**src/rtl/muldiv_seq_if.sv**
```systemverilog
// Handshake between the EXE stage and the iterative multiply/divide sequencer.
interface muldiv_seq_if #(
  parameter int XLEN = 64
);
  logic            StartE;
  logic [2:0]      FunctE;
  logic [XLEN-1:0] SrcA_E;
  logic [XLEN-1:0] SrcB_E;
  logic [4:0]      RD_E;
  logic            FlushE;
  logic            StallE;
  logic            DoneE;
  logic [XLEN-1:0] ResultE;
  logic [4:0]      RdOut;

  // Pipeline side: issues M-ops and consumes stall/result
  modport master (
    output StartE, FunctE, SrcA_E, SrcB_E, RD_E, FlushE,
    input  StallE, DoneE, ResultE, RdOut
  );

  // Sequencer side
  modport slave (
    input  StartE, FunctE, SrcA_E, SrcB_E, RD_E, FlushE,
    output StallE, DoneE, ResultE, RdOut
  );
endinterface

```
**src/rtl/muldiv_seq.sv**
```systemverilog
// Iterative RV64M multiply/divide sequencer owning the EXE stage.
//
// state | meaning
// IDLE  | waiting for an M-op; fast-path divides go straight to DONE
// RUN   | 64 shift-add / restoring-divide iterations, one per cycle
// FIX   | sign correction and result selection, result registered
// DONE  | one-cycle result strobe, pipeline released
module muldiv_seq (
  input  logic         clk,
  input  logic         reset,
  muldiv_seq_if.slave  bus
);
  typedef enum logic [1:0] {S_IDLE, S_RUN, S_FIX, S_DONE} state_t;

  state_t         state_q, state_d;
  logic [6:0]     cnt_q;
  logic [2:0]     funct_q;
  logic [4:0]     rd_q;
  logic           neg_res_q;
  logic           neg_rem_q;
  logic [63:0]    mcand_q;
  logic [127:0]   prod_q;
  logic [63:0]    result_q;
  logic [4:0]     rdout_q;

  // Operand decode for the op currently presented in EXE
  logic           is_div_in, sgn_a_in, sgn_b_in, neg_a, neg_b;
  logic [63:0]    mag_a, mag_b;
  logic           div_zero, div_ovf, fast, accept;
  logic [63:0]    fast_res;

  assign is_div_in = bus.FunctE[2];
  assign sgn_a_in  = (bus.FunctE == 3'b001) || (bus.FunctE == 3'b010) ||
                     (bus.FunctE == 3'b100) || (bus.FunctE == 3'b110);
  assign sgn_b_in  = (bus.FunctE == 3'b001) || (bus.FunctE == 3'b100) ||
                     (bus.FunctE == 3'b110);
  assign neg_a     = sgn_a_in & bus.SrcA_E[63];
  assign neg_b     = sgn_b_in & bus.SrcB_E[63];
  assign mag_a     = neg_a ? (~bus.SrcA_E + 64'd1) : bus.SrcA_E;
  assign mag_b     = neg_b ? (~bus.SrcB_E + 64'd1) : bus.SrcB_E;

  assign div_zero  = is_div_in && (bus.SrcB_E == 64'd0);
  assign div_ovf   = is_div_in && !bus.FunctE[0] &&
                     (bus.SrcA_E == 64'h8000_0000_0000_0000) &&
                     (bus.SrcB_E == 64'hFFFF_FFFF_FFFF_FFFF);
  assign fast      = div_zero || div_ovf;
  // Divide-by-zero takes precedence; REM variants select the remainder
  assign fast_res  = div_zero ? (bus.FunctE[1] ? bus.SrcA_E : 64'hFFFF_FFFF_FFFF_FFFF)
                              : (bus.FunctE[1] ? 64'd0 : bus.SrcA_E);
  assign accept    = (state_q == S_IDLE) && bus.StartE && !bus.FlushE;

  // One multiply iteration: conditional add into upper half, then shift right
  logic [64:0]    mul_sum;
  logic [127:0]   mul_step;
  assign mul_sum  = {1'b0, prod_q[127:64]} + (prod_q[0] ? {1'b0, mcand_q} : 65'd0);
  assign mul_step = {mul_sum, prod_q[63:1]};

  // One restoring-divide iteration on {remainder, dividend/quotient}
  logic [64:0]    rem_sh, div_diff;
  logic [127:0]   div_step;
  assign rem_sh   = {prod_q[127:64], prod_q[63]};
  assign div_diff = rem_sh - {1'b0, mcand_q};
  assign div_step = div_diff[64] ? {rem_sh[63:0], prod_q[62:0], 1'b0}
                                 : {div_diff[63:0], prod_q[62:0], 1'b1};

  // Sign correction and output selection
  logic [127:0]   prod_fix;
  logic [63:0]    quo_fix, rem_fix, fix_res;
  assign prod_fix = neg_res_q ? (~prod_q + 128'd1) : prod_q;
  assign quo_fix  = neg_res_q ? (~prod_q[63:0] + 64'd1) : prod_q[63:0];
  assign rem_fix  = neg_rem_q ? (~prod_q[127:64] + 64'd1) : prod_q[127:64];

  // Pick product half, quotient or remainder by funct3
  always_comb begin
    fix_res = prod_fix[63:0];
    case (funct_q)
      3'b000:                 fix_res = prod_fix[63:0];
      3'b001, 3'b010, 3'b011: fix_res = prod_fix[127:64];
      3'b100, 3'b101:         fix_res = quo_fix;
      default:                fix_res = rem_fix;
    endcase
  end

  // State register
  always_ff @(posedge clk) begin
    if (!reset) state_q <= S_IDLE;
    else        state_q <= state_d;
  end

  // Next-state logic
  always_comb begin
    state_d = state_q;
    case (state_q)
      S_IDLE: if (accept) state_d = fast ? S_DONE : S_RUN;
      S_RUN: begin
        if (bus.FlushE)              state_d = S_IDLE;
        else if (cnt_q == 7'd63)     state_d = S_FIX;
      end
      S_FIX:  state_d = bus.FlushE ? S_IDLE : S_DONE;
      default: state_d = S_IDLE;
    endcase
  end

  // Outputs: stall acts in the issuing cycle, both forced low during reset
  always_comb begin
    bus.StallE = 1'b0;
    bus.DoneE  = 1'b0;
    if (reset) begin
      bus.StallE = (accept && !fast) || (state_q == S_RUN) || (state_q == S_FIX);
      bus.DoneE  = (state_q == S_DONE) && !bus.FlushE;
    end
  end

  assign bus.ResultE = result_q;
  assign bus.RdOut   = rdout_q;

  // Datapath: operand capture, iterations and result registration
  always_ff @(posedge clk) begin
    if (!reset) begin
      cnt_q     <= 7'd0;
      funct_q   <= 3'd0;
      rd_q      <= 5'd0;
      neg_res_q <= 1'b0;
      neg_rem_q <= 1'b0;
      mcand_q   <= 64'd0;
      prod_q    <= 128'd0;
      result_q  <= 64'd0;
      rdout_q   <= 5'd0;
    end else begin
      case (state_q)
        S_IDLE: begin
          if (accept) begin
            funct_q   <= bus.FunctE;
            rd_q      <= bus.RD_E;
            cnt_q     <= 7'd0;
            neg_res_q <= neg_a ^ neg_b;
            neg_rem_q <= neg_a;
            if (fast) begin
              result_q <= fast_res;
              rdout_q  <= bus.RD_E;
            end else if (is_div_in) begin
              prod_q  <= {64'd0, mag_a};
              mcand_q <= mag_b;
            end else begin
              prod_q  <= {64'd0, mag_b};
              mcand_q <= mag_a;
            end
          end
        end
        S_RUN: begin
          prod_q <= funct_q[2] ? div_step : mul_step;
          cnt_q  <= cnt_q + 7'd1;
        end
        S_FIX: begin
          if (!bus.FlushE) begin
            result_q <= fix_res;
            rdout_q  <= rd_q;
          end
        end
        default: ;
      endcase
    end
  end
endmodule

```
**src/flat_wrapper.sv**
```systemverilog
// flat-port wrapper written by rule: the top's interface ports become plain ports
module muldiv_seq_flat 
  (clk, reset, bus_StartE, bus_FunctE, bus_SrcA_E, bus_SrcB_E, bus_RD_E, bus_FlushE, bus_StallE, bus_DoneE, bus_ResultE, bus_RdOut);
  muldiv_seq_if #(.XLEN(64)) bus_i ();
  input  logic clk;
  input  logic reset;
  input wire logic [$bits(bus_i.StartE)-1:0] bus_StartE;
  input wire logic [$bits(bus_i.FunctE)-1:0] bus_FunctE;
  input wire logic [$bits(bus_i.SrcA_E)-1:0] bus_SrcA_E;
  input wire logic [$bits(bus_i.SrcB_E)-1:0] bus_SrcB_E;
  input wire logic [$bits(bus_i.RD_E)-1:0] bus_RD_E;
  input wire logic [$bits(bus_i.FlushE)-1:0] bus_FlushE;
  output wire logic [$bits(bus_i.StallE)-1:0] bus_StallE;
  output wire logic [$bits(bus_i.DoneE)-1:0] bus_DoneE;
  output wire logic [$bits(bus_i.ResultE)-1:0] bus_ResultE;
  output wire logic [$bits(bus_i.RdOut)-1:0] bus_RdOut;
  assign bus_i.StartE = bus_StartE;
  assign bus_i.FunctE = bus_FunctE;
  assign bus_i.SrcA_E = bus_SrcA_E;
  assign bus_i.SrcB_E = bus_SrcB_E;
  assign bus_i.RD_E = bus_RD_E;
  assign bus_i.FlushE = bus_FlushE;
  assign bus_StallE = bus_i.StallE;
  assign bus_DoneE = bus_i.DoneE;
  assign bus_ResultE = bus_i.ResultE;
  assign bus_RdOut = bus_i.RdOut;
  muldiv_seq u_core (.clk(clk), .reset(reset), .bus(bus_i));
endmodule
```
**config.mk**
```make
export PLATFORM = asap7
export DESIGN_NAME = muldiv_seq_flat
export DESIGN_NICKNAME = d
export VERILOG_FILES = /design/src/rtl/muldiv_seq_if.sv /design/src/rtl/muldiv_seq.sv /design/src/flat_wrapper.sv
export SDC_FILE = /design/constraint.sdc
export NUM_CORES = 2
export LEC_CHECK = 0
export BUFFER_PORTS_ARGS = -buffer_cell BUFx4_ASAP7_75t_R
export CORE_MARGIN = 1
export CORE_UTILIZATION = 65
export CORNER = BC
export CTS_BUF_LIST = BUFx8_ASAP7_75t_R
export DETAILED_ROUTE_END_ITERATION = 10
export HOLD_SLACK_MARGIN = 3.0
export PLACE_DENSITY = 0.84
export SLEW_MARGIN = 40
export SYNTH_ARGS = -nofsm -noshare
export SYNTH_HDL_FRONTEND = slang
export SYNTH_SLANG_ARGS = --single-unit
```
**constraint.sdc**
```tcl
# times in ps, capacitances in fF
create_clock -name clk -period 1550 [get_ports clk]
set_input_delay 232.5 -clock clk [delete_from_list [all_inputs] [get_ports clk]]
set_output_delay 232.5 -clock clk [all_outputs]
set_load 2 [all_outputs]
```
== Yosys cells after proc, flatten, opt, wreduce, memory -nomap -nowiden ==
Cells that the tools add are included.
Cells by class
  bitwise gates (word level): 9
  reduce and logical (&&, ||, !) cells: 32
  muxes and demuxes: 35
  equality and inequality tests: 20
  add/sub/neg operators: 8
Operators with widths (count)
  $mux W64: 13
  $mux W128: 5
  $add A64 B1 Y64 const B: 4
  $not A64 Y64: 4
  $pmux W128 S2: 1
  $pmux W64 S3: 1
  $add A128 B1 Y128 const B: 1
  $eq A64 B64 Y1 const B: 2
  $not A128 Y128: 1
  $pmux W64 S2: 1
  $add A64 B65 Y65: 1
  $sub A65 B64 Y65: 1
  $logic_not A64 Y1: 1
  $mux W5: 3
  $pmux W7 S2: 1
  $eq A3 B3 Y1 const B: 4
  $mux W2: 5
  $pmux W5 S2: 1
  $eq A3 B2 Y1 const B: 3
  $logic_and A1 B1 Y1: 8
  $logic_or A1 B1 Y1: 8
  $add A7 B1 Y7 const B: 1
  $eq A7 B6 Y1 const B: 1
  $mux W7: 1
  other kinds (20): 32
Word-level totals
  register bits: 280
  logic and storage cells: 114

== Depth between registers and ports, before layout ==
  word-level depth: 10
  gate-level depth with buffers: 22
  gate-level depth less buffers: 14

== Least setup slack after synthesis ==
Ideal clock, no wire load.
  path kind: input port to output port
  start point: input port bus_SrcA_E[3]
  end point: output port bus_StallE
  path slack: 739.7 ps
  data arrival time: 577.8 ps
  data required time: 1317.5 ps
  stages on the path: 12
  path through: OR5x1 -> OR5x1 -> OR5x1 -> OR3x1 -> OR3x1 -> OR3x2 -> NOR2x1 -> AOI21x1 -> NAND2x1 -> BUFx2 -> AND3x1 -> NOR2x1
On the way
  cells in the longest elaborated chain, start to end: 9
RTL lines
  start, declared: line flat_wrapper.sv:9  | input wire logic [$bits(bus_i.SrcA_E)-1:0] bus_SrcA_E;
  $eq A64 B64 Y1: line muldiv_seq.sv:44  | (bus.SrcA_E == 64'h8000_0000_0000_0000) &&
  $logic_and A1 B1 Y1: line muldiv_seq.sv:43  | assign div_ovf = is_div_in && !bus.FunctE[0] &&
  $logic_and A1 B1 Y1: line muldiv_seq.sv:44
  $logic_or A1 B1 Y1: line muldiv_seq.sv:46  | assign fast = div_zero || div_ovf;
  $logic_not A1 Y1: line muldiv_seq.sv:109  | bus.StallE = (accept && !fast) || (state_q == S_RUN) || (state_q == S_FIX);
  $logic_and A1 B1 Y1: line muldiv_seq.sv:109
  $logic_or A1 B1 Y1 (2 in series): line muldiv_seq.sv:109
  $mux W1: line muldiv_seq.sv:108  | if (reset) begin
  end, declared: line flat_wrapper.sv:13  | output wire logic [$bits(bus_i.StallE)-1:0] bus_StallE;
Every way passes these cells.

== Final worst setup path ==
Ends and elaborated chain as after synthesis.

==> impl_results.md <==
- Fill cells: 4933
- Maximum vdd drop: about 0.95 mV
- Worst Path Required: around 1300 ps
- M4 routed WL: between 3000 and 4000 um
- Setup bufs post-CTS: 0
- Type of the worst min-delay path: flop to flop
- Multi-input gate area: about 460 um2
- Via count: 53700
- Startpoint of the worst hold path: u_core.cnt_q[5]
- Power per cell area: approximately 1800 nW/um2
- First-pass GRT wire length: ~27000 um
- FF+latch area: slightly above 80 um2
- Antenna Cells: 0
- GPL Wtd Cong: 0.700
- FF-to-FF path depth: 14
- Post-route setup slack: between 600 and 700 ps
- Core ar.: 903 um2
- CP Capture Type: output port
- Clock share of power: 23.3%
- Fraction of layout cells with a size suffix above 1: 43.6%
- Cell-internal power: slightly below 0.0007 W
- Post-DP HPWL: roughly 15000 um
- Antenna Nets Post-Route: 0
- Worst hold stages: 2
- Via density per instance: between 10 and 15
- Post-route setup TNS: 0 ps
- Flop2flop setup slack: between 900 and 1000 ps
- Outcome: complete, no violations
- Wire length per cell: roughly 3.5 um
- Register bit total from synthesis: 280
- Unique cell type count in the Yosys netlist: 44
- Syn nets: about 5400
- Seq pwr share: approximately 30%
- M3 WL post-DR: approximately 8900 um
- Clock Sinks: 280
- Worst slew pin tran: between 200 and 250 ps
- Die height: roughly 32 um
- GR Overflow Total: 0
- CTS tree: built
- Yosys top cell area share: about 14%
- Worst-path fanout max: 18
- Die width: around 32 um
- Clk Latency, worst-skew pair: ~70 ps
- Post-route DRC: 0
- Die ar.: slightly above 1000 um2
- Synth area leaders: XNOR2x2 14%, DFFHQNx1 14%, AO21x1 7.7%
- Endpoints failing hold: 0
- Period utilisation layout: roughly three fifths
- Clk_skew: about 6.2 ps
- Asr flop ratio synth: 0%
- RSZ-0062 raised after global routing: no
- Switching power: around 0.00041 W
- Row count: approximately 110
- Port Buffer Count: 210
- I/O pin total: 211
- Most frequent cells after synthesis: 524 x XNOR2x2, 519 x AO21x1, 468 x BUFx2
- Largest net degree at the start of global routing: 142
- CP startpoint kind: input pin
- # nets final: ~5200
- Relative slew slack: roughly 36%
- Post-Synthesis Cells: 5218
- Fmax achieved: around 1100 MHz
- Ys flop type: DFFHQNx1
- Crit path kind: input pin to output port
- Syn. warnings: 1
- Sw Ratio: between 30% and 40%
- First-pass iteration count of the detailed router: 6
- TritonCTS buffer count: 37
- Comb pwr share: about 46%
- Area grow syn2layout: 2.01%
- Starting Density: approximately 66%
- Hold endpoint: u_core.cnt_q[5]
- Hold-fix buffer count after cts: 0
- Wl on M2: between 5000 and 6000 um
- DP Area: between 500 and 600 um2
- Final Max Slew Viols: 0
- # setup viols final: 0
- Pre-CTS setup slack: 627 ps
- Post-CTS sizing: 0
- Root Driver: BUFx8
- DRT iter0 DRCs: ~1900
- Reg2reg end: u_core.prod_q[64]
- Syn Std Cell Area: 593 um2
- Clock-pin slew on the worst setup and hold paths: ~12 ps
- CTS H-tree lvls: 2
- Final core utilization: around 67%
- Register area share after synthesis: around 14%
- Vias in the first global route: about 44000
- Max-cap violations: 0
- Cell with the most instances after synthesis: XNOR2x2
- WL final: roughly 19000 um
- Reg2reg start: u_core.prod_q[70]
- Synth Area per Inst: between 0.1 and 0.15 um2
- Static Leakage: ~460 nW
- Final instance area: around 600 um2
- Total Routing Usage GR: slightly above 20%
- Critical path arrival: 689 ps
- Fin crit period: 921 ps
- CTS max path bufs: 3
- Leading area contributor after synthesis: XNOR2x2
## area by class of cell
| class | count | share of cell area, % |
|---|---|---|
| multi-input combinational | 4165 | 76.6 |
| clock buffer | 47 | 1.36 |
| sequential | 280 | 13.5 |
| timing repair buffer | 256 | 4.79 |
| clock inverter | 18 | 0.169 |
| inverter | 300 | 2.18 |
| tap | 278 | 1.34 |
## worst max-delay path, stage by stage
cell	delay (ps)
BUFx4	19
OR5x1	41
OR5x1	50
OR5x1	52
OR3x1	37
OR3x1	32
OR3x2	34
NOR2x1	14
AOI21x1	33
BUFx6f	29
NAND2x2	32
AND3x1	31
NOR2x1	11
BUFx4	24
## routing by layer
metal | GRT usage, % | vias to the layer above | share of wire [%]
M4 | 7.94 | 746 | 19
M1 | - | 18600 | -
M6 | 0.233 | 2 | 0.24
M7 | 0 | - | 0.016
M5 | 6.63 | 34 | 5.2
M2 | 44.5 | 28300 | 29
M3 | 41.3 | 5930 | 47
## cell families (layout without fill, tap and decap cells)
logic type	count (synthesis)	count (layout)	share of synthesized area, %
flip-flops	280	280	13.8
XOR/XNOR	583	583	15.8
adder cells (fa/ha/maj)	139	139	3.10
buffers and inverters	773	621	8.07
AO/OA/AOI/OAI	1649	1649	31.5
AND/OR/NAND/NOR	1794	1794	27.8
## state kept, by name, summed over array words and instances, names as in the netlist
signal / cells
u_core.neg_rem_q: 1
u_core.neg_res_q: 1
u_core.state_q: 2
u_core.funct_q: 3
u_core.prod_q: 128
u_core.bus.ResultE: 64
u_core.bus.RdOut: 5
u_core.cnt_q: 7
u_core.rd_q: 5
u_core.mcand_q: 64
## worst max-delay path by stage
stage          slack [ps]     startpoint    endpoint  cells after the start
2_1_floorplan         740  bus_SrcA_E[3]  bus_StallE                     12
3_3_place_gp          636  bus_SrcA_E[3]  bus_StallE                     13
3_5_place_dp          627  bus_SrcA_E[3]  bus_StallE                     13
4_1_cts               627  bus_SrcA_E[3]  bus_StallE                     13
5_1_grt               624  bus_SrcA_E[3]  bus_StallE                     14
6_report              629  bus_SrcA_E[3]  bus_StallE                     14
## layout by cell type, fill, tap and decap left out, types with 11 or more instances in the layout
cell and instances:
OA22x2 15, OA211x2 353, AO21x1 519, OR5x1 44
OA21x2 278, AO32x1 67, DFFHQNx1 276, AO22x1 33
BUFx16f 13, MAJx2 137, INVx1 306, XOR2x2 59
AOI211x1 49, AO33x2 19, AO221x1 110, BUFx8 47
AO31x2 13, XNOR2x2 524, NAND2x1 322, AND3x1 212
OAI22x1 11, AND5x1 60, OAI21x1 72, BUFx4 210
AO211x2 11, OR2x2 141, BUFx3 25, NOR2x1 163
AOI21x1 63, AND4x1 129, AND2x2 314, OR3x1 276
OR4x1 114
## stage by stage
step	hold WS [ps]	instances	power, W
5_1_grt	50.3	5344	0.00112
6_report	48.7	5344	0.00111
4_1_cts	48.7	5332	0.00109
2_1_floorplan	45.3	5218	0.000765
3_3_place_gp	47.3	5261	0.000835
3_5_place_dp	48.3	5267	0.000842
## power by group through the flow
stage	combinational [W]	sequential (W)	clock, W
floorplan	0.000451	0.000313	0
global placement	0.000489	0.000347	0
finish	0.000514	0.000337	0.000258
detailed placement	0.000497	0.000345	0
global route	0.000522	0.000338	0.000265
CTS	0.000498	0.000337	0.000254
Power figures use the tool's default switching activity.
